$ cat src/rtl/expr_cov_sequencer_pkg.sv
// Shared types for the OR-expression coverage sequencer.
// Row index, state encoding and the golden row result.
package expr_cov_pkg;

    typedef enum logic [2:0] {
        S_IDLE,
        S_DRIVE,
        S_SETTLE,
        S_SAMPLE,
        S_DONE
    } expr_cov_state_e;

    localparam int NUM_ROWS = 4;

    typedef logic [1:0] row_idx_t;

    function automatic logic row_expected(row_idx_t r);
        return r[1] | r[0];
    endfunction

endpackage

$ cat src/rtl/expr_cov_sequencer_if.sv
// Control/datapath bundle between test control and the sequencer.
// master = test-control side, slave = sequencer.
interface expr_cov_sequencer_if #(
    parameter int CNT_W = 8
);
    logic                  start;
    logic                  abort;
    logic                  busy;
    logic                  done;
    logic                  drv_a;
    logic                  drv_b;
    logic                  drv_valid;
    logic                  dut_y;
    logic [4*CNT_W-1:0]    row_hit;
    logic [CNT_W-1:0]      mismatch_cnt;
    logic                  err;

    modport master (
        output start, abort, dut_y,
        input  busy, done, drv_a, drv_b, drv_valid,
        input  row_hit, mismatch_cnt, err
    );

    modport slave (
        input  start, abort, dut_y,
        output busy, done, drv_a, drv_b, drv_valid,
        output row_hit, mismatch_cnt, err
    );
endinterface

$ cat src/rtl/expr_cov_sequencer_sat.sv
// Saturating up-counter with synchronous clear.
// Clear wins over increment in the same cycle.
module sat_counter #(
    parameter int W = 8
) (
    input  logic         clk,
    input  logic         rst_n,
    input  logic         clr,
    input  logic         inc,
    output logic [W-1:0] q
);
    logic [W-1:0] cnt_q;
    logic [W-1:0] cnt_d;

    always_comb begin
        cnt_d = cnt_q;
        if (clr) begin
            cnt_d = '0;
        end else if (inc && (cnt_q != '1)) begin
            cnt_d = cnt_q + 1'b1;
        end
    end

    always_ff @(posedge clk) begin
        if (!rst_n) begin
            cnt_q <= '0;
        end else begin
            cnt_q <= cnt_d;
        end
    end

    assign q = cnt_q;
endmodule

$ cat src/rtl/expr_cov_sequencer.sv
// Walks {a,b} through all OR truth-table rows and counts hits per row.
// Define EXPR_COV_CHECK_EN to build the result comparator and mismatch counter.
module expr_cov_sequencer
    import expr_cov_pkg::*;
#(
    parameter int SETTLE_CYCLES = 2,
    parameter int REPEAT        = 1,
    parameter int CNT_W         = 8
) (
    input logic                 clk,
    input logic                 rst_n,
    expr_cov_sequencer_if.slave bus
);
    localparam int SW = (SETTLE_CYCLES > 1) ? $clog2(SETTLE_CYCLES) : 1;
    localparam logic [SW-1:0] SETTLE_LAST =
        SW'((SETTLE_CYCLES > 0) ? SETTLE_CYCLES - 1 : 0);
    localparam logic [7:0] PASS_LAST = 8'(REPEAT - 1);

    expr_cov_state_e state_q, state_d;
    row_idx_t        r_q, r_d;
    logic [7:0]      p_q, p_d;
    logic [SW-1:0]   settle_q, settle_d;
    logic            drv_a_q, drv_a_d;
    logic            drv_b_q, drv_b_d;
    logic            drv_valid_q, drv_valid_d;
    logic            clr;
    logic            sample;
    row_idx_t        r_nxt;

    assign r_nxt = r_q + 2'd1;

    always_comb begin
        state_d     = state_q;
        r_d         = r_q;
        p_d         = p_q;
        settle_d    = settle_q;
        drv_a_d     = drv_a_q;
        drv_b_d     = drv_b_q;
        drv_valid_d = drv_valid_q;
        clr         = 1'b0;
        sample      = 1'b0;
        unique case (state_q)
            S_IDLE: begin
                if (bus.start && !bus.abort) begin
                    clr         = 1'b1;
                    r_d         = '0;
                    p_d         = '0;
                    drv_a_d     = 1'b0;
                    drv_b_d     = 1'b0;
                    drv_valid_d = 1'b1;
                    state_d     = S_DRIVE;
                end
            end
            S_DRIVE: begin
                settle_d = '0;
                state_d  = (SETTLE_CYCLES > 0) ? S_SETTLE : S_SAMPLE;
            end
            S_SETTLE: begin
                if (settle_q == SETTLE_LAST) begin
                    state_d = S_SAMPLE;
                end else begin
                    settle_d = settle_q + 1'b1;
                end
            end
            S_SAMPLE: begin
                sample = 1'b1;
                if (r_q != 2'd3) begin
                    r_d                = r_nxt;
                    {drv_a_d, drv_b_d} = r_nxt;
                    state_d            = S_DRIVE;
                end else if (p_q != PASS_LAST) begin
                    r_d                = '0;
                    p_d                = p_q + 8'd1;
                    {drv_a_d, drv_b_d} = 2'b00;
                    state_d            = S_DRIVE;
                end else begin
                    {drv_a_d, drv_b_d} = 2'b00;
                    drv_valid_d        = 1'b0;
                    state_d            = S_DONE;
                end
            end
            S_DONE: begin
                state_d = S_IDLE;
            end
            default: begin
                state_d = S_IDLE;
            end
        endcase
        // An aborted sample is not counted; earlier rows keep their counts.
        if (bus.abort && (state_q != S_IDLE)) begin
            state_d     = S_IDLE;
            drv_a_d     = 1'b0;
            drv_b_d     = 1'b0;
            drv_valid_d = 1'b0;
            sample      = 1'b0;
        end
    end

    always_ff @(posedge clk) begin
        if (!rst_n) begin
            state_q     <= S_IDLE;
            r_q         <= '0;
            p_q         <= '0;
            settle_q    <= '0;
            drv_a_q     <= 1'b0;
            drv_b_q     <= 1'b0;
            drv_valid_q <= 1'b0;
        end else begin
            state_q     <= state_d;
            r_q         <= r_d;
            p_q         <= p_d;
            settle_q    <= settle_d;
            drv_a_q     <= drv_a_d;
            drv_b_q     <= drv_b_d;
            drv_valid_q <= drv_valid_d;
        end
    end

    assign bus.busy      = (state_q != S_IDLE);
    assign bus.done      = (state_q == S_DONE);
    assign bus.drv_a     = drv_a_q;
    assign bus.drv_b     = drv_b_q;
    assign bus.drv_valid = drv_valid_q;

    logic [NUM_ROWS*CNT_W-1:0] row_hit;

    for (genvar i = 0; i < NUM_ROWS; i++) begin : g_row
        sat_counter #(.W(CNT_W)) u_hit (
            .clk   (clk),
            .rst_n (rst_n),
            .clr   (clr),
            .inc   (sample && (r_q == row_idx_t'(i))),
            .q     (row_hit[i*CNT_W +: CNT_W])
        );
    end

    assign bus.row_hit = row_hit;

`ifdef EXPR_COV_CHECK_EN
    logic miss;
    logic err_q, err_d;

    assign miss = sample && (bus.dut_y != row_expected(r_q));

    sat_counter #(.W(CNT_W)) u_miss (
        .clk   (clk),
        .rst_n (rst_n),
        .clr   (clr),
        .inc   (miss),
        .q     (bus.mismatch_cnt)
    );

    always_comb begin
        err_d = err_q;
        if (clr) begin
            err_d = 1'b0;
        end else if (miss) begin
            err_d = 1'b1;
        end
    end

    always_ff @(posedge clk) begin
        if (!rst_n) begin
            err_q <= 1'b0;
        end else begin
            err_q <= err_d;
        end
    end

    assign bus.err = err_q;
`else
    logic unused_dut_y;

    assign unused_dut_y     = bus.dut_y;
    assign bus.mismatch_cnt = '0;
    assign bus.err          = 1'b0;
`endif
endmodule

$ cat src/flat_wrapper.sv
// flat-port wrapper written by rule: the top's interface ports become plain ports
module expr_cov_sequencer_flat import expr_cov_pkg::*;
#(
    parameter int SETTLE_CYCLES = 2,
    parameter int REPEAT        = 1,
    parameter int CNT_W         = 8
)
  (clk, rst_n, bus_start, bus_abort, bus_dut_y, bus_busy, bus_done, bus_drv_a, bus_drv_b, bus_drv_valid, bus_row_hit, bus_mismatch_cnt, bus_err);
  expr_cov_sequencer_if #(.CNT_W(CNT_W)) bus_i ();
  input logic clk;
  input logic rst_n;
  input wire logic [$bits(bus_i.start)-1:0] bus_start;
  input wire logic [$bits(bus_i.abort)-1:0] bus_abort;
  input wire logic [$bits(bus_i.dut_y)-1:0] bus_dut_y;
  output wire logic [$bits(bus_i.busy)-1:0] bus_busy;
  output wire logic [$bits(bus_i.done)-1:0] bus_done;
  output wire logic [$bits(bus_i.drv_a)-1:0] bus_drv_a;
  output wire logic [$bits(bus_i.drv_b)-1:0] bus_drv_b;
  output wire logic [$bits(bus_i.drv_valid)-1:0] bus_drv_valid;
  output wire logic [$bits(bus_i.row_hit)-1:0] bus_row_hit;
  output wire logic [$bits(bus_i.mismatch_cnt)-1:0] bus_mismatch_cnt;
  output wire logic [$bits(bus_i.err)-1:0] bus_err;
  assign bus_i.start = bus_start;
  assign bus_i.abort = bus_abort;
  assign bus_i.dut_y = bus_dut_y;
  assign bus_busy = bus_i.busy;
  assign bus_done = bus_i.done;
  assign bus_drv_a = bus_i.drv_a;
  assign bus_drv_b = bus_i.drv_b;
  assign bus_drv_valid = bus_i.drv_valid;
  assign bus_row_hit = bus_i.row_hit;
  assign bus_mismatch_cnt = bus_i.mismatch_cnt;
  assign bus_err = bus_i.err;
  expr_cov_sequencer #(.SETTLE_CYCLES(SETTLE_CYCLES), .REPEAT(REPEAT), .CNT_W(CNT_W)) u_core (.clk(clk), .rst_n(rst_n), .bus(bus_i));
endmodule
$ cat config.mk
export PLATFORM = asap7
export DESIGN_NAME = expr_cov_sequencer_flat
export DESIGN_NICKNAME = d
export VERILOG_FILES = /design/src/rtl/expr_cov_sequencer_pkg.sv /design/src/rtl/expr_cov_sequencer_if.sv /design/src/rtl/expr_cov_sequencer_sat.sv /design/src/rtl/expr_cov_sequencer.sv /design/src/flat_wrapper.sv
export SDC_FILE = /design/constraint.sdc
export NUM_CORES = 1
export LEC_CHECK = 0
export ABC_CLOCK_PERIOD_IN_PS = 290
export BUFFER_PORTS_ARGS = -buffer_cell BUFx2_ASAP7_75t_R
export CORE_MARGIN = 1.5
export CORE_UTILIZATION = 30
export CORNER = TC
export CTS_CLUSTER_DIAMETER = 50
export CTS_CLUSTER_SIZE = 20
export DETAILED_ROUTE_END_ITERATION = 10
export GPL_TIMING_DRIVEN = 0
export PLACE_DENSITY = 0.62
export SLEW_MARGIN = 30
export SYNTH_ARGS = -nofsm -noshare
export SYNTH_HDL_FRONTEND = slang
export SYNTH_SLANG_ARGS = --single-unit
$ cat constraint.sdc
# times in ps, capacitances in fF
create_clock -name clk -period 290 [get_ports clk]
set_input_delay 58 -clock clk [delete_from_list [all_inputs] [get_ports clk]]
set_output_delay 58 -clock clk [all_outputs]
set_load 5 [all_outputs]
$ cat asap7_excerpts/config.mk
# From asap7/config.mk (excerpt)
# A value set with ?= is a default, which the design's own settings replace.
export DONT_USE_CELLS          = *x1p*_ASAP7* *xp*_ASAP7*
export DONT_USE_CELLS          += SDF* ICG*
export MIN_ROUTING_LAYER       ?= M2
export MIN_CLK_ROUTING_LAYER   ?= M4
export MAX_ROUTING_LAYER       ?= M7
$ cat asap7_excerpts/tech.lef
# From asap7/lef/asap7_tech_1x_201209.lef (excerpt)
LAYER M2
  TYPE ROUTING ;
  DIRECTION HORIZONTAL ;
  WIDTH 0.018 ;
  PITCH 0.045 0.036 ;
END M2
LAYER M3
  TYPE ROUTING ;
  DIRECTION VERTICAL ;
  PITCH 0.036 ;
  WIDTH 0.018 ;
END M3
LAYER M4
  TYPE ROUTING ;
  DIRECTION HORIZONTAL ;
  PITCH 0.048 ;
  WIDTH 0.024 ;
END M4
LAYER M5
  TYPE ROUTING ;
  DIRECTION VERTICAL ;
  PITCH 0.048 ;
  WIDTH 0.024 ;
END M5
LAYER M6
  TYPE ROUTING ;
  DIRECTION HORIZONTAL ;
  PITCH 0.064 ;
  WIDTH 0.032 ;
END M6
LAYER M7
  TYPE ROUTING ;
  DIRECTION VERTICAL ;
  PITCH 0.064 ;
  WIDTH 0.032 ;
  TYPE ROUTING ;
  DIRECTION VERTICAL ;
END M7
# From asap7/lef/asap7sc7p5t_28_R_1x_220121a.lef (excerpt)
SITE asap7sc7p5t
  CLASS CORE ;
  SIZE 0.054 BY 0.270 ;
END asap7sc7p5t
$ cat asap7_excerpts/setRC.tcl
# From asap7/setRC.tcl (excerpt)
# kohm/um and fF/um, for estimates until the routed wires are extracted.
set_layer_rc -layer M2 -resistance 4.62311E-02 -capacitance 1.84542E-01
set_layer_rc -layer M3 -resistance 3.63251E-02 -capacitance 1.53955E-01
set_layer_rc -layer M4 -resistance 2.03083E-02 -capacitance 1.89434E-01
set_layer_rc -layer M5 -resistance 1.93005E-02 -capacitance 1.71593E-01
set_layer_rc -layer M6 -resistance 1.18619E-02 -capacitance 1.76146E-01
set_layer_rc -layer M7 -resistance 1.25311E-02 -capacitance 1.47030E-01
set_wire_rc -signal -resistance 3.23151E-02 -capacitance 1.73323E-01
set_wire_rc -clock -resistance 5.13971E-02 -capacitance 1.44549E-01
$ cat asap7_excerpts/cells.lib
/* Excerpt of the cell library that the flow read, with its values unchanged. It holds, for a
   selection of cell families, the type with the most total area after synthesis of the first run.
   It also covers part of the worst setup path after layout of the first run. Some of that path's
   arcs have their delay table, with only the index points near the path's slews and loads. Where
   several tables fit an arc's edges, the slowest sets its delay; tables that set no delay on this
   path are left out. Units and nominal conditions, the same in each file, are given once. Other
   cells, attributes and tables are omitted. */
/* asap7/lib/NLDM/asap7sc7p5t_INVBUF_RVT_TT_nldm_220122.lib.gz */
library (asap7sc7p5t_INVBUF_RVT_TT_nldm_211120) {
  delay_model : table_lookup;
  capacitive_load_unit (1,ff);
  leakage_power_unit : "1pW";
  time_unit : "1ps";
  voltage_unit : "1V";
  nom_temperature : 25;
  nom_voltage : 0.7;
  operating_conditions (PVT_0P7V_25C) {
    process : 1;
    temperature : 25;
    voltage : 0.7;
  }
  lu_table_template (delay_template_7x7_x1) {
    variable_1 : input_net_transition;
    variable_2 : total_output_net_capacitance;
  }
  cell (BUFx6f_ASAP7_75t_R) {
    area : 0.1458;
    pin (Y) {
      direction : output;
      function : "A";
      max_capacitance : 184.32;
      timing () {
        related_pin : "A";
        timing_sense : positive_unate;
        timing_type : combinational;
        cell_fall (delay_template_7x7_x1) {
          index_1 ("20, 40, 80");
          index_2 ("5.76, 11.52, 23.04");
          values ( \
            "23.4789, 27.2467, 33.9522", \
            "29.6023, 33.501, 40.2615", \
            "38.1133, 42.1747, 49.1103" \
          );
        }
      }
    }
    pin (A) {
      direction : input;
      capacitance : 1.20287;
      rise_capacitance : 1.20169;
      fall_capacitance : 1.20287;
    }
  }
  cell (INVx1_ASAP7_75t_R) {
    area : 0.04374;
    leakage_power () {
      value : 51.1588;
    }
    pin (Y) {
      direction : output;
      function : "!A";
      max_capacitance : 46.08;
    }
    pin (A) {
      direction : input;
      capacitance : 0.619928;
      rise_capacitance : 0.619928;
      fall_capacitance : 0.619647;
    }
  }
}
/* asap7/lib/NLDM/asap7sc7p5t_OA_RVT_TT_nldm_211120.lib.gz */
library (asap7sc7p5t_OA_RVT_TT_nldm_211120) {
  cell (OA21x2_ASAP7_75t_R) {
    area : 0.10206;
    leakage_power () {
      value : 177.822;
    }
    pin (Y) {
      direction : output;
      function : "(A1 * B) + (A2 * B)";
      max_capacitance : 92.16;
    }
    pin (A1) {
      direction : input;
      capacitance : 0.554684;
      rise_capacitance : 0.547145;
      fall_capacitance : 0.554684;
    }
    pin (A2) {
      direction : input;
      capacitance : 0.584891;
      rise_capacitance : 0.583924;
      fall_capacitance : 0.584891;
    }
    pin (B) {
      direction : input;
      capacitance : 0.572654;
      rise_capacitance : 0.572654;
      fall_capacitance : 0.565111;
    }
  }
}
/* asap7/lib/NLDM/asap7sc7p5t_SEQ_RVT_TT_nldm_220123.lib */
library (asap7sc7p5t_SEQ_RVT_TT_nldm_220123) {
  lu_table_template (delay_template_7x7) {
    variable_1 : input_net_transition;
    variable_2 : total_output_net_capacitance;
  }
  cell (DFFHQNx1_ASAP7_75t_R) {
    area : 0.2916;
    leakage_power () {
      value : 229.737;
    }
    pin (QN) {
      direction : output;
      function : "IQN";
      max_capacitance : 46.08;
      timing () {
        related_pin : "CLK";
        timing_sense : non_unate;
        timing_type : rising_edge;
        cell_fall (delay_template_7x7) {
          index_1 ("20, 40, 80");
          index_2 ("0.72, 1.44");
          values ( \
            "50.4067, 55.6394", \
            "56.0443, 61.2689", \
            "63.7522, 69.0054" \
          );
        }
      }
    }
    pin (CLK) {
      direction : input;
      capacitance : 0.474736;
      rise_capacitance : 0.474467;
      fall_capacitance : 0.474736;
    }
    pin (D) {
      direction : input;
      capacitance : 0.558822;
      rise_capacitance : 0.558822;
      fall_capacitance : 0.555706;
    }
    ff (IQN,IQNN) {
      clocked_on : "CLK";
      next_state : "!D";
    }
  }
}
/* asap7/lib/NLDM/asap7sc7p5t_SIMPLE_RVT_TT_nldm_211120.lib.gz */
library (asap7sc7p5t_SIMPLE_RVT_TT_nldm_211120) {
  lu_table_template (delay_template_7x7_x1) {
    variable_1 : input_net_transition;
    variable_2 : total_output_net_capacitance;
  }
  cell (AND2x2_ASAP7_75t_R) {
    area : 0.08748;
    pin (Y) {
      direction : output;
      function : "(A * B)";
      max_capacitance : 92.16;
      timing () {
        related_pin : "B";
        timing_sense : positive_unate;
        timing_type : combinational;
        cell_rise (delay_template_7x7_x1) {
          index_1 ("5, 10, 20");
          index_2 ("1.44, 2.88");
          values ( \
            "19.3874, 22.9997", \
            "21.042, 24.6474", \
            "24.0901, 27.6689" \
          );
        }
      }
    }
    pin (A) {
      direction : input;
      capacitance : 0.483326;
      rise_capacitance : 0.483326;
      fall_capacitance : 0.470103;
    }
    pin (B) {
      direction : input;
      capacitance : 0.526322;
      rise_capacitance : 0.526025;
      fall_capacitance : 0.526322;
    }
  }
  cell (AND3x1_ASAP7_75t_R) {
    area : 0.08748;
    leakage_power () {
      value : 100.76;
    }
    pin (Y) {
      direction : output;
      function : "(A * B * C)";
      max_capacitance : 46.08;
    }
    pin (A) {
      direction : input;
      capacitance : 0.589755;
      rise_capacitance : 0.589102;
      fall_capacitance : 0.589755;
    }
    pin (B) {
      direction : input;
      capacitance : 0.553015;
      rise_capacitance : 0.553015;
      fall_capacitance : 0.541101;
    }
    pin (C) {
      direction : input;
      capacitance : 0.55229;
      rise_capacitance : 0.55229;
      fall_capacitance : 0.539277;
    }
  }
  cell (OR2x2_ASAP7_75t_R) {
    area : 0.08748;
    pin (Y) {
      direction : output;
      function : "(A) + (B)";
      max_capacitance : 92.16;
      timing () {
        related_pin : "B";
        timing_sense : positive_unate;
        timing_type : combinational;
        cell_fall (delay_template_7x7_x1) {
          index_1 ("10, 20");
          index_2 ("1.44, 2.88");
          values ( \
            "24.0987, 27.5225", \
            "27.3217, 30.7461" \
          );
        }
      }
    }
    pin (A) {
      direction : input;
      capacitance : 0.506717;
      rise_capacitance : 0.495458;
      fall_capacitance : 0.506717;
    }
    pin (B) {
      direction : input;
      capacitance : 0.520764;
      rise_capacitance : 0.520764;
      fall_capacitance : 0.519559;
    }
  }
  cell (OR4x1_ASAP7_75t_R) {
    area : 0.10206;
    leakage_power () {
      value : 88.8269;
    }
    pin (Y) {
      direction : output;
      function : "(A) + (B) + (C) + (D)";
      max_capacitance : 46.08;
    }
    pin (A) {
      direction : input;
      capacitance : 0.596175;
      rise_capacitance : 0.596175;
      fall_capacitance : 0.592498;
    }
    pin (B) {
      direction : input;
      capacitance : 0.551855;
      rise_capacitance : 0.541074;
      fall_capacitance : 0.551855;
    }
    pin (C) {
      direction : input;
      capacitance : 0.547777;
      rise_capacitance : 0.537029;
      fall_capacitance : 0.547777;
    }
    pin (D) {
      direction : input;
      capacitance : 0.567232;
      rise_capacitance : 0.554792;
      fall_capacitance : 0.567232;
    }
  }
  cell (OR4x2_ASAP7_75t_R) {
    area : 0.11664;
    pin (Y) {
      direction : output;
      function : "(A) + (B) + (C) + (D)";
      max_capacitance : 92.16;
      timing () {
        related_pin : "D";
        timing_sense : positive_unate;
        timing_type : combinational;
        cell_fall (delay_template_7x7_x1) {
          index_1 ("10, 20");
          index_2 ("1.44, 2.88, 5.76, 11.52");
          values ( \
            "46.4845, 51.2015, 58.6112, 70.5957", \
            "48.3462, 53.0483, 60.4721, 72.4576" \
          );
        }
      }
    }
    pin (A) {
      direction : input;
      capacitance : 0.594252;
      rise_capacitance : 0.594252;
      fall_capacitance : 0.593237;
    }
    pin (B) {
      direction : input;
      capacitance : 0.551577;
      rise_capacitance : 0.539858;
      fall_capacitance : 0.551577;
    }
    pin (C) {
      direction : input;
      capacitance : 0.548324;
      rise_capacitance : 0.536945;
      fall_capacitance : 0.548324;
    }
    pin (D) {
      direction : input;
      capacitance : 0.565738;
      rise_capacitance : 0.553435;
      fall_capacitance : 0.565738;
    }
  }
  cell (OR5x1_ASAP7_75t_R) {
    area : 0.11664;
    pin (Y) {
      direction : output;
      function : "(A) + (B) + (C) + (D) + (E)";
      max_capacitance : 46.08;
      timing () {
        related_pin : "C";
        timing_sense : positive_unate;
        timing_type : combinational;
        cell_fall (delay_template_7x7_x1) {
          index_1 ("20, 40");
          index_2 ("1.44, 2.88");
          values ( \
            "50.6988, 57.9767", \
            "54.5835, 61.8386" \
          );
        }
      }
    }
    pin (A) {
      direction : input;
      capacitance : 0.516661;
      rise_capacitance : 0.516661;
      fall_capacitance : 0.515297;
    }
    pin (B) {
      direction : input;
      capacitance : 0.469667;
      rise_capacitance : 0.458156;
      fall_capacitance : 0.469667;
    }
    pin (C) {
      direction : input;
      capacitance : 0.468006;
      rise_capacitance : 0.456165;
      fall_capacitance : 0.468006;
    }
    pin (D) {
      direction : input;
      capacitance : 0.468636;
      rise_capacitance : 0.457041;
      fall_capacitance : 0.468636;
    }
    pin (E) {
      direction : input;
      capacitance : 0.505944;
      rise_capacitance : 0.493509;
      fall_capacitance : 0.505944;
    }
  }
  cell (XNOR2x2_ASAP7_75t_R) {
    area : 0.16038;
    pin (Y) {
      direction : output;
      function : "(A * B) + (!A * !B)";
      max_capacitance : 92.16;
      timing () {
        related_pin : "B";
        timing_sense : negative_unate;
        timing_type : combinational;
        when : "!A";
        cell_rise (delay_template_7x7_x1) {
          index_1 ("20, 40");
          index_2 ("1.44, 2.88, 5.76");
          values ( \
            "32.7222, 36.0274, 42.0367", \
            "37.669, 40.9712, 46.978" \
          );
        }
      }
    }
    pin (A) {
      direction : input;
      capacitance : 0.972655;
      rise_capacitance : 0.968393;
      fall_capacitance : 0.972655;
    }
    pin (B) {
      direction : input;
      capacitance : 0.940348;
      rise_capacitance : 0.940348;
      fall_capacitance : 0.83577;
    }
  }
}
After elaboration in Yosys (flattened, before gate mapping)
Cells that the tools add are included.
{ "totals": {"register_bits": 49, "input_bits": 5, "output_inout_bits": 46, "elab_cells": 89} }
{ "op_classes": {"n_addsub": 7, "n_eq_ne": 18, "mux": 28, "bitwise": 1, "reduce_logical": 24} }
{ "ops": {"columns": ["operator", "n"], "rows": [
  ["$add 8x1->8 const B", 5],
  ["$ne 8x8->1 const B", 4],
  ["$mux 8", 3],
  ["$pmux 8 s2", 1],
  ["$mux 3", 4],
  ["$pmux 3 s4", 1],
  ["$mux 1", 11],
  ["$logic_and 1x1->1", 10],
  ["$pmux 1 s2", 4],
  ["$reduce_and 4->1", 2],
  ["$reduce_bool 8->1", 1],
  ["$eq 3x2->1 const B", 2],
  ["$mux 2", 3],
  ["$ne 2x1->1 const B", 3],
  ["$ne 2x2->1 const B", 3],
  ["$eq 2x2->1 const B", 2],
  ["$pmux 2 s2", 1],
  ["$reduce_and 2->1", 2],
  ["$reduce_bool 2->1", 2],
  ["$reduce_or 2->1", 2],
  ["$eq 3x1->1 const B", 1],
  ["$eq 3x3->1 const B", 1],
  ["$logic_not 3->1", 1],
  ["$ne 3x1->1 const B", 1],
  ["8 further kinds", 8]
]} }

Longest topological paths before layout
Gate-level depths: netlist of the first run.
{ "logic_depth": {"ltp_word": 5, "depth_mapped": 7, "ltp_nobuf": 5} }

Modules after synthesis
A second synthesis of the first run with hierarchy kept.
{ "unflattened": {"cells_unflattened": 328, "area_unflattened_um2": 39.002} }
{ "by_module_without_submodules": {"columns": ["module", "n_inst", "cells_per_inst", "area_per_inst_um2", "seq_area_each_um2"], "rows": [
  ["sat_counter", 4, 51, 6.051, 2.333],
  ["expr_cov_sequencer", 1, 124, 14.799, 4.957]
]} }

Worst setup path before layout of the first run
OpenSTA, ideal clock, no wires.
{ "synth_path": {"path_kind": "register -> register", "startpoint": "reg u_core.state_q[2]", "endpoint": "reg u_core.g_row[2].u_hit.cnt_q[7]", "setup_ps": 21.4, "arrival_time_ps": 282.6, "setup_slack_ps": -14.0, "stages_incl_launch_ff": 7, "n_path_buf": 1, "synth_period_minus_slack_ps": 304.0, "cell_sequence": "DFFHQNx1 INVx1 BUFx2 OR5x1 OR5x1 OR4x1 AOI21x1"} }
{ "synth_between": {"elab_chain_len": 5} }
{ "synth_lines": {"columns": ["item", "line_no", "source"], "rows": [
  ["from (decl)", "expr_cov_sequencer.sv:19", "expr_cov_state_e state_q, state_d;"],
  ["from (signal assigned)", "expr_cov_sequencer.sv:109", "state_q <= state_d;"],
  ["$eq 3x2->1 or $reduce_bool 3->1 (tied branches)", "expr_cov_sequencer.sv:42, expr_cov_sequencer.sv:90", null],
  ["$mux 1 or $logic_and 1x1->1 (tied branches)", "expr_cov_sequencer.sv:42, expr_cov_sequencer.sv:90", null],
  ["$mux 1", "expr_cov_sequencer.sv:90", "if (bus.abort && (state_q != S_IDLE)) begin"],
  ["$logic_and 1x1->1", "expr_cov_sequencer.sv:132", ".inc (sample && (r_q == row_idx_t'(i))),"],
  ["$logic_and 1x1->1", "expr_cov_sequencer_sat.sv:19", "end else if (inc && (cnt_q != '1)) begin"],
  ["to (signal assigned)", "expr_cov_sequencer_sat.sv:28", "cnt_q <= cnt_d;"],
  ["to (decl)", "expr_cov_sequencer_sat.sv:12", "logic [W-1:0] cnt_q;"]
]} }
Parallel ways exist; a longest one is shown, timed or not.
A chain may end at the register's enable or synchronous reset.

Worst setup path in the final report of the first run
{ "layout_path": {"startpoint": "reg u_core.r_q[0]", "endpoint": "reg u_core.g_row[3].u_hit.cnt_q[3]"} }
{ "layout_between": {"elab_chain_len": 3} }
{ "layout_lines": {"columns": ["item", "line_no", "source"], "rows": [
  ["from (decl)", "expr_cov_sequencer.sv:20", "row_idx_t r_q, r_d;"],
  ["from (signal assigned)", "expr_cov_sequencer.sv:110", "r_q <= r_d;"],
  ["$eq 2x2->1", "expr_cov_sequencer.sv:132", null],
  ["$logic_and 1x1->1", "expr_cov_sequencer.sv:132", null],
  ["$logic_and 1x1->1", "expr_cov_sequencer_sat.sv:19", null],
  ["to (signal assigned)", "expr_cov_sequencer_sat.sv:28", null],
  ["to (decl)", "expr_cov_sequencer_sat.sv:12", null]
]} }
Every way passes these cells.

The excerpt's cells in the synthesized netlist of the first run
{ "synth_cells_by_type": {"columns": ["cell", "n", "area_um2"], "rows": [
  ["DFFHQNx1", 49, 14.288],
  ["AND3x1", 24, 2.100],
  ["INVx1", 46, 2.012],
  ["OR4x1", 18, 1.837],
  ["OA21x2", 16, 1.633],
  ["AND2x2", 16, 1.400],
  ["OR5x1", 10, 1.166],
  ["XNOR2x2", 6, 0.962],
  ["OR2x2", 4, 0.350],
  ["BUFx6f", 1, 0.146],
  ["other types (18)", 111, 10.906],
  ["total", 301, 36.800]
]} }

Worst setup path after layout of the first run, arc by arc
Loads are pin plus wire capacitance. Wire resistance can move a delay away from a plain table lookup.
{ "layout_path_start": {"path_kind": "register -> register", "launch_clock_arrival_ps": 57.6} }
{ "layout_path_arcs": {"columns": ["cell", "pins", "edges", "input_wire_delay_ps", "input_transition_ps", "fanout", "output_load_fF", "cell_delay_ps", "t_out_ps"], "rows": [
  ["DFFHQNx1", "CLK -> QN", "rise -> fall", 0.0, 28.3, 1, 1.26, 56.7, 114.3],
  ["BUFx6f", "A -> Y", "fall -> fall", 0.1, 23.3, 8, 6.99, 24.7, 139.1],
  ["OR2x2", "B -> Y", "fall -> fall", 1.3, 14.4, 4, 2.51, 28.0, 168.3],
  ["OR4x2", "D -> Y", "fall -> fall", 0.1, 15.4, 7, 5.39, 58.0, 226.5],
  ["OR5x1", "C -> Y", "fall -> fall", 1.2, 33.2, 3, 2.27, 57.4, 285.1],
  ["XNOR2x2", "B -> Y", "fall -> rise", 0.2, 28.3, 1, 0.65, 32.9, 318.2],
  ["AND2x2", "B -> Y", "rise -> rise", 0.1, 9.3, 1, 0.68, 18.9, 337.1]
]} }
{ "layout_path_end": {"arrival_time_ps": 337.2, "t_required_ps": 337.1, "setup_slack_ps": 0.0} }

==> results of run 1 <==
-- stage by stage --
step | setup slack, ps | instances | instance area (um2) | power (uW)
after floorplan | -13.7 | 309 | 37.2 | 235
final | -0.0447 | 445 | 44.5 | 354
after global placement | -26.6 | 427 | 42.3 | 239
after CTS | -7.03 | 438 | 43.7 | 355
after global routing | -5.24 | 445 | 44.5 | 362
after detailed placement | -26.0 | 427 | 42.3 | 239
-- report_power, final --
part	internal [uW]	switching, uW	leakage (uW)	total, uW
Sequential	200	0.849	0.0109	201
Combinational	11.1	19.0	0.0327	30.1
Clock	54.4	67.9	0.00117	122
Total	266	87.7	0.0448	354
-- cell usage after synthesis (all sizes together) --
cell type,count
DFFHQN,49
INV,46
AND3,24
BUF,20
NAND2,18
OR4,18
AND2,16
OA21,16
OR3,15
NOR2,12
OAI21,11
AO21,10
OR5,10
OA211,7
XNOR2,7
OR2,5
AND4,3
AOI21,3
NOR3,3
AO32,2
XOR2,2
AND5,1
AO31,1
AOI211,1
TIELO,1
-- layout make-up --
class,count,area [um2],area share
buffer,18,1.53,0.0344
clock buffer,7,0.831,0.0187
clock inverter,1,0.102,0.00229
inverter,46,2.01,0.0452
multi-input combinational,185,19.1,0.430
sequential,49,14.3,0.322
tap,80,2.33,0.0524
tie,9,0.394,0.00885
timing repair buffer,50,3.83,0.0862
-- critical path, delay by kind of cell (launching register included) --
kind	cells	cell delay, ps
AND/OR/NAND/NOR	4	162
XOR/XNOR	1	33
buffers and inverters	1	25
flip-flops	1	57
-- per-layer routing --
layer  GRT usage  vias up
M1             -     1131
M2        0.0942     1425
M3        0.0829      114
M4        0.0168       32
M5        0.0123        2
M6             0        0
M7             0        -
-- worst paths after layout --
kind	startpoint	end	cells after the start
setup / recovery	u_core.r_q[0]$_SDFFE_PN0P_	u_core.g_row[3].u_hit.q[3]$_SDFFE_PP0P_	6
setup reg to reg	u_core.r_q[0]$_SDFFE_PN0P_	u_core.g_row[3].u_hit.q[3]$_SDFFE_PP0P_	6
hold reg to reg	u_core.g_row[1].u_hit.q[7]$_SDFFE_PP0P_	u_core.g_row[1].u_hit.q[6]$_SDFFE_PP0P_	1
hold / removal	rst_n	u_core.r_q[1]$_SDFFE_PN0P_	2
-- cell families (layout without fill, tap and decap cells) --
family                 after synthesis  count (layout)  share of synthesized area
AO/OA/AOI/OAI                       51              51                      0.152
XOR/XNOR                             9               9                     0.0396
buffers and inverters               66             122                     0.0963
flip-flops                          49              49                      0.388
other                                1               9                    0.00119
AND/OR/NAND/NOR                    125             125                      0.323
-- repair_timing --
item	in CTS	in global routing
setup buffers	4	8
hold endpoints to repair	0	0
resized for setup	4	6
pin swaps	6	5
setup endpoints to repair	29	20
-- flip-flops by register name, indices dropped and copies added, names as in the netlist --
name and flops:
u_core.r_q 2, u_core.settle_q 1, u_core.p_q 8, u_core.state_q 3, u_core.bus.drv_valid 1, u_core.bus.drv_b 1
u_core.bus.drv_a 1, u_core.g_row.u_hit.q 32
==> impl_metrics.ini, run 1 <==
[status]
outcome = finished with violations
failed_checks = negative setup slack

[worst_setup_path]
worst_path_max_delay_cell = OR4x2
critical_path.endpoint_type = flop
worst-setup-path-type = reg2reg
worst_ep_arrival_time_ps = 337
critical_path.max_stage_delay_ps = 58
critPathMaxFanout = 8
rrSetupSlack_ps = -0.04
worstSetupStartpointType = flop
crit_path_cell_trace = BUFx6f -> OR2x2 -> OR4x2 -> OR5x1 -> XNOR2x2 -> AND2x2
critPathRequiredTime_ps = 337

[timing]
finalWorstPathRequiredPeriod_ps = 290
tightestPinTransition_ps = 59.4
final_hold_viol_count = 0
fin_skew_ps = 3.65
rsz0062_at_grt = yes
setup_slack_ps = -0.0447
max_clock_freq_mhz = 3450
tns_ps = -0.0447
report.final.slew_viol_count = 0
fin_crit_sh = 1.00
maxSlewHeadroom = 0.815
fin_hold_ws_ps = 26.4
final_setup_violation_count = 1

[synth]
synth.top_cells.by_area = DFFHQNx1 (39%), AND3x1 (5.7%), INVx1 (5.5%)
yosysTopAreaCellShare = 0.388
post-synth-top-area-cell = DFFHQNx1
ys_warn_count = 1
synth.ff_latch_count = 49
synth_area_um2 = 36.8
netlist_instances = 301
ys_seq_area_frac = 0.388
post_synth_num_cell_types = 28
postSynthAreaPerCell_um2 = 0.122

[die]
floorplan.io_pins = 51
die_y_um = 14.1
fp.coreArea_um2 = 119
floorplan.die_area_um2 = 198
floorplan.initialDensity = 0.309
row_count = 40
die_w_um = 14.1

[clocking]
hold_buf_cts = 0
htreeDepth = 2
cts_tree = built
cts.sink_count = 49
clockBufferDepth = 2
clkLatencyLatePin_ps = 58
cts-buffers-inserted = 5
ctsRootBufferMaster = BUFx4
clkSlewWorstSetupHoldPaths_ps = 28

[global_routing]
grt_overflow = 0
track_usage = 0.0423
grt_first_pass_wirelength_mm = 1.13
grt_max_degree = 16
grt_pass1_vias = 2585

[cells_and_area]
count_of_filler_cells_inserted_in_the_layout = 609
n_antenna_cell = 0
drive_above_1_share = 0.370
layout_common_cells = BUFx2 (52), INVx1 (46), DFFHQNx1 (46)
utilization = 0.374
area.growth.synth_to_final_pct = 20.9
final_common_cell = BUFx2
nNetsFinal = 369

[drt]
wl_m2_um = 285
detailroute.wirelength.m4_um = 58
vias_per_std_cell = 6.08
drc = 0
route.m3.wl_um = 329
detailedRoute.firstPassIterationCount = 3
initialDrtViolationCount = 43
detail-route-antenna-nets = 0
dr_total_vias = 2704
totalWireLength_um = 697
post_drt_wl_per_cell_um = 1.57

[pwr]
p_leak_uw = 0.0448
p_per_area_nw_per_um2 = 7950
power.ir.vdd_worst_v = 0.00266

[worst_hold_path]
hp-class = in2reg

[placed_design]
portBuffers = 38
place.gp.congestion = 0.500
dp_hpwl_um = 537

[run]
cap_violations = 0
No activity file was read; power rests on OpenSTA's default activity.
==> run 2: changes to the inputs <==
PLACE_DENSITY = 0.61   (was 0.62)
SYNTH_HIERARCHICAL = 1   (was unset)
SYNTH_MINIMUM_KEEP_SIZE = 0   (was unset)
==> run 2 against run 1 <==
  * The run now ends clean
  * Core utilization up 0.24 points
  * Largest power group unchanged
  * Hold slack gained 4.0 ps
  * Worst setup slack better by 6.4 ps
  * Fmax is 2.3% higher
  * Non-clock buffer count is the same
  * Die area rose by 4.7%
  * Clock power fell by 16%
==> impl_metrics.ini, run 2 <==
[pwr]
power_frac_clock = 0.304
power_switching_share = 0.243
power.ir.vdd_worst_v = 0.00234
switchingPower_uw = 81.9
p_per_area_nw_per_um2 = 7140
p_leak_uw = 0.0483
finalPower_uw = 337
pwr-share-seq = 0.597
internal_power_uw = 255
power.combinational.fraction = 0.099

[die]
floorplan.die_area_um2 = 207
floorplan.io_pins = 51
floorplan.initialDensity = 0.311
die_y_um = 14.4
die_w_um = 14.4
fp.coreArea_um2 = 126
row_count = 41

[synth]
ys_seq_area_frac = 0.366
synth.top_cells.by_area = DFFHQNx1 (37%), INVx1 (6.7%), OA21x2 (6.0%)
post_synth_num_cell_types = 31
post-synth-top-count-cell = INVx1
synth.ff_latch_count = 49
postSynth.topFlopCell = DFFHQNx1
ys_warn_count = 37
async_reset_ff_frac = 0
yosysTopAreaCellShare = 0.366
synth_area_um2 = 39.0
netlist_instances = 328
synth_commonest_cells = INVx1 (60), DFFHQNx1 (49), NOR2x1 (25)
post-synth-top-area-cell = DFFHQNx1
postSynthAreaPerCell_um2 = 0.119

[drt]
detail-route-antenna-nets = 0
detailedRoute.firstPassIterationCount = 3
drc = 0
initialDrtViolationCount = 59
post_drt_wl_per_cell_um = 1.54
vias_per_std_cell = 5.94
dr_total_vias = 2827
totalWireLength_um = 731

[worst_setup_path]
worst_ep_arrival_time_ps = 340
critPathRequiredTime_ps = 346
worst-setup-path-type = reg2reg
critical_path.endpoint_type = flop
critPathMaxFanout = 10
crit-reg2reg-launch = u_core/state_q[1]$_SDFFE_PP0P_
worstSetupStartpointType = flop
r2r_end = u_core/p_q[3]$_SDFFE_PN0P_
ff2ff_path_depth = 8
rrSetupSlack_ps = 6

[global_routing]
track_usage = 0.0425
grt_max_degree = 14
grt_first_pass_wirelength_mm = 1.18
grt_overflow = 0
grt_pass1_vias = 2730

[cells_and_area]
count_of_filler_cells_inserted_in_the_layout = 652
n_antenna_cell = 0
finalNonFillerCells = 476
layout_common_cells = INVx1 (53), BUFx2 (51), DFFHQNx1 (47)
final_common_cell = INVx1
utilization = 0.376
nNetsFinal = 399
drive_above_1_share = 0.419
area.growth.synth_to_final_pct = 21.2
largest_register_ff_count = 32

[clocking]
htreeDepth = 2
cts-buffers-inserted = 5
cts_tree = built
ctsRootBufferMaster = BUFx4
clockBufferDepth = 2
clkLatencyLatePin_ps = 58
clkSlewWorstSetupHoldPaths_ps = 25
cts.sink_count = 49

[timing]
tightestPinTransition_ps = 67.5
report.final.slew_viol_count = 0
fin_skew_ps = 3.63
final_setup_violation_count = 0
fin_crit_sh = 0.978
maxSlewHeadroom = 0.789
final_hold_viol_count = 0
max_clock_freq_mhz = 3530
finalWorstPathRequiredPeriod_ps = 284
tns_ps = 0
fin_hold_ws_ps = 30.4
rsz0062_at_grt = no

[placed_design]
dp_hpwl_um = 553
portBuffers = 40
dp.cells = 458
place.gp.congestion = 0.532

[worst_hold_path]
worstHoldEndpoint = u_core/state_q[0]$_SDFFE_PP0P_
worstHoldStart = bus_abort
hold_path_depth = 3
hp-class = in2reg

[status]
outcome = complete, no violations

[run]
cap_violations = 0
-- run 2: changes by cell type after synthesis, sizes merged, moves of 4 or more --
| cell | change |
|---|---|
| INV | +14 |
| NOR2 | +13 |
| AO32 | +10 |
| OR5 | -9 |
| OA211 | +8 |
| OA21 | +7 |
| OR3 | -5 |
| AND3 | -4 |
| OR4 | +4 |
-- run 2: logic make-up (layout without fill, tap and decap cells) --
| family | count (synthesis) | after routing | synth area share |
|---|---|---|---|
| AND/OR/NAND/NOR | 123 | 123 | 0.298 |
| buffers and inverters | 77 | 135 | 0.104 |
| AO/OA/AOI/OAI | 68 | 68 | 0.188 |
| flip-flops | 49 | 49 | 0.366 |
| XOR/XNOR | 10 | 10 | 0.0426 |
| other | 1 | 9 | 0.00112 |
-- run 2: power by group through the flow --
| stage | Combinational [uW] | Clock, uW | Sequential, uW |
|---|---|---|---|
| 3_3_place_gp | 30.5 | 0 | 210 |
| 4_1_cts | 33.2 | 106 | 201 |
| 5_1_grt | 35.2 | 111 | 201 |
| 2_1_floorplan | 25.7 | 0 | 210 |
| 6_report | 33.5 | 102 | 201 |
| 3_5_place_dp | 30.6 | 0 | 210 |
-- run 2: metal layers --
metal,GRT usage,routed length (um),up-vias
M4,0.0196,51,29
M6,0,0,0
M7,0,0,-
M3,0.0806,329,103
M5,0.0135,25,0
M2,0.0946,325,1478
M1,-,-,1217
-- run 2: worst max-delay path: stages, from the launching register on --
cell      delay, ps
DFFHQNx1         56
BUFx6f           24
BUFx3            19
OR5x1            51
BUFx3            25
OR2x2            24
BUFx6f           21
AO32x1           32
AO32x1           29
-- run 2: what timing repair did --
item / 4_1_cts / 5_1_grt
pin swaps: 4 / 4
hold buffers: 0 / 0
resized for setup: 3 / 3
setup buffers: 11 / 0
endpoints found under the setup margin: 32 / 10
-- run 2: how the worst max path moves through the flow --
| stage | start | endpoint | slack (ps) |
|---|---|---|---|
| detailed placement | u_core/state_q[2]$_SDFFE_PP0P_ | u_core/g_row[3].u_hit/q[6]$_SDFFE_PP0P_ | -19 |
| finish | u_core/state_q[1]$_SDFFE_PP0P_ | u_core/p_q[3]$_SDFFE_PN0P_ | 6 |
| global route | u_core/state_q[1]$_SDFFE_PP0P_ | u_core/g_row[1].u_hit/q[6]$_SDFFE_PP0P_ | 0.8 |
| global placement | u_core/state_q[2]$_SDFFE_PP0P_ | u_core/g_row[3].u_hit/q[6]$_SDFFE_PP0P_ | -17 |
| CTS | u_core/state_q[1]$_SDFFE_PP0P_ | u_core/g_row[1].u_hit/q[6]$_SDFFE_PP0P_ | 1 |
| floorplan | u_core/state_q[2]$_SDFFE_PP0P_ | u_core/g_row[3].u_hit/q[6]$_SDFFE_PP0P_ | 0.3 |
-- run 2: area by class of cell --
| class | instances | area, um2 | area share |
|---|---|---|---|
| multi-input combinational | 201 | 21.3 | 0.450 |
| sequential | 49 | 14.3 | 0.303 |
| timing repair buffer | 51 | 3.94 | 0.0833 |
| inverter | 60 | 2.73 | 0.0577 |
| tap | 82 | 2.39 | 0.0506 |
| buffer | 17 | 1.52 | 0.0321 |
| clock buffer | 7 | 0.700 | 0.0148 |
| tie | 9 | 0.394 | 0.00833 |
-- run 2: stage by stage --
stage / cell area, um2 / setup WS [ps]
after global routing: 47.3 / 0.825
after detailed placement: 45.4 / -19.5
after floorplan: 40.1 / 0.275
final: 47.3 / 6.36
after CTS: 47.2 / 1.02
after global placement: 45.4 / -17.1
==> run 3: changes to the inputs <==
CORE_ASPECT_RATIO = 0.75   (was unset)
==> run 3 against run 2 <==
  * Register-to-register slack is essentially flat
  * Wire length grew 3.0%
  * Core utilization shrank 0.61 points
  * Via count grew 1.5%
  * Total power grew 12%
  * Sequential cell count is the same
  * Sequential share of layout area is essentially flat
  * Clock skew grew 0.48 ps
  * Critical endpoint is now u_core/g_row[3].u_hit/q[6]$_SDFFE_PP0P_
  * Largest power group unchanged
==> impl_metrics.ini, run 3 (synthesis results as in run 2) <==
[status]
outcome = complete, no violations

[worst_setup_path]
critical_path.max_stage_delay_ps = 69
crit_path_cell_trace = BUFx3 -> OR5x1 -> NOR2x1 -> INVx2 -> OR4x1 -> NAND2x1 -> AND3x2
path_delay_family = simple AND/OR/NAND/NOR gates
ff2ff_path_depth = 7
critPathMaxFanout = 5
worst-setup-path-type = reg2reg
worstSetupStartpointType = flop
worstSetupPathDepth = 7
critical_path.endpoint_type = flop
buffer_and_inverter_count_on_the_worst_path = 2
worst_ep_arrival_time_ps = 332
critPathRequiredTime_ps = 338
worst_path_max_delay_cell = DFFHQNx2

[cells_and_area]
final_common_cell = INVx1
area.growth.synth_to_final_pct = 21.1
drive_above_1_share = 0.417
count_of_filler_cells_inserted_in_the_layout = 635
utilization = 0.370
nNetsFinal = 397
largest_register_ff_count = 32
n_antenna_cell = 0
layout_common_cells = INVx1 (53), BUFx2 (50), DFFHQNx1 (47)

[timing]
tns_ps = 0
max_clock_freq_mhz = 3530
rsz0062_at_grt = yes
report.final.slew_viol_count = 0
final_hold_viol_count = 0
maxSlewHeadroom = 0.786
tightestPinTransition_ps = 68.5
finalWorstPathRequiredPeriod_ps = 283
fin_crit_sh = 0.977
final_setup_violation_count = 0
fin_skew_ps = 4.12

[global_routing]
grt_overflow = 0
track_usage = 0.0445
grt_first_pass_wirelength_mm = 1.23
grt_pass1_vias = 2550
grt_max_degree = 16

[drt]
vias_per_std_cell = 6.17
detailedRoute.firstPassIterationCount = 4
dr_total_vias = 2870
drc = 0
initialDrtViolationCount = 73
detail-route-antenna-nets = 0
post_drt_wl_per_cell_um = 1.62
totalWireLength_um = 753

[clocking]
cts.sink_count = 49
clkLatencyLatePin_ps = 59
ctsRootBufferMaster = BUFx4
cts-buffers-inserted = 5
clkSlewWorstSetupHoldPaths_ps = 27
cts_tree = built
clockBufferDepth = 2
htreeDepth = 2

[die]
row_count = 36
fp.coreArea_um2 = 128
die_y_um = 12.9
floorplan.die_area_um2 = 208
die_w_um = 16.2
floorplan.initialDensity = 0.306
floorplan.io_pins = 51

[worst_hold_path]
hold_path_depth = 3
hp-class = in2reg

[placed_design]
dp_hpwl_um = 575
portBuffers = 40
place.gp.congestion = 0.540

[pwr]
power.ir.vdd_worst_v = 0.00256
p_leak_uw = 0.0486
p_per_area_nw_per_um2 = 7970

[run]
cap_violations = 0
==> run 3: worst reg2reg max path, stage delays in order (launching register included) <==
cell	delay, ps
DFFHQNx2	69
BUFx3	26
OR5x1	51
NOR2x1	26
INVx2	15
OR4x1	43
NAND2x1	15
AND3x2	29
==> run 3: metrics by stage <==
stage                     instances  instance area [um2]  power, uW  worst slack [ps]  hold WS (ps)
after floorplan                 336                 40.1        236             0.275          62.8
after global placement          448                 45.1        241             -19.0          71.4
after detailed placement        448                 45.1        241             -18.9          73.6
after CTS                       464                 47.2        377             0.515          24.3
after global routing            465                 47.2        385             -1.17          25.9
final                           465                 47.2        376              6.65          27.5
==> run 3: layer usage <==
| metal | vias to the layer above | part of all wire | GRT usage | routed length, um |
|---|---|---|---|---|
| M7 | - | 0 | 0 | 0 |
| M6 | 0 | 0 | 0 | 0 |
| M5 | 0 | 0.028 | 0.0121 | 21 |
| M4 | 32 | 0.076 | 0.0193 | 57 |
| M3 | 122 | 0.42 | 0.0726 | 313 |
| M2 | 1503 | 0.48 | 0.115 | 360 |
| M1 | 1213 | - | - | - |
==> run 3: what timing repair did <==
item,in CTS,in global routing
setup endpoints to repair,32,13
hold buffers,0,0
setup buffers,8,2
pin swaps,5,5
resized for setup,5,2
gates cloned,0,0
==> run 3: final timing paths <==
kind                                           startpoint                                 endpoint  slack, ps
setup / recovery           u_core/state_q[0]$_SDFFE_PP0P_  u_core/g_row[3].u_hit/q[6]$_SDFFE_PP0P_          7
hold / removal                                  bus_abort           u_core/state_q[0]$_SDFFE_PP0P_         28
setup reg to reg           u_core/state_q[0]$_SDFFE_PP0P_  u_core/g_row[3].u_hit/q[6]$_SDFFE_PP0P_          7
hold reg to reg   u_core/g_row[2].u_hit/q[3]$_SDFFE_PP0P_  u_core/g_row[2].u_hit/q[3]$_SDFFE_PP0P_         73
==> run 3: layout make-up <==
class,instances,area [um2],share of cell area
tie,9,0.394,0.00833
sequential,49,14.3,0.303
clock inverter,1,0.0729,0.00154
clock buffer,7,1.06,0.0225
timing repair buffer,49,3.76,0.0796
inverter,60,2.74,0.0580
buffer,17,1.52,0.0321
tap,72,2.10,0.0444
multi-input combinational,201,21.3,0.450
==> run 3: where the power goes <==
| part | internal [uW] | switching [uW] | total (uW) |
|---|---|---|---|
| combinational | 13.9 | 20.0 | 33.9 |
| clock | 73.3 | 67.9 | 141 |
| sequential | 200 | 0.979 | 201 |
| total | 287 | 88.8 | 376 |
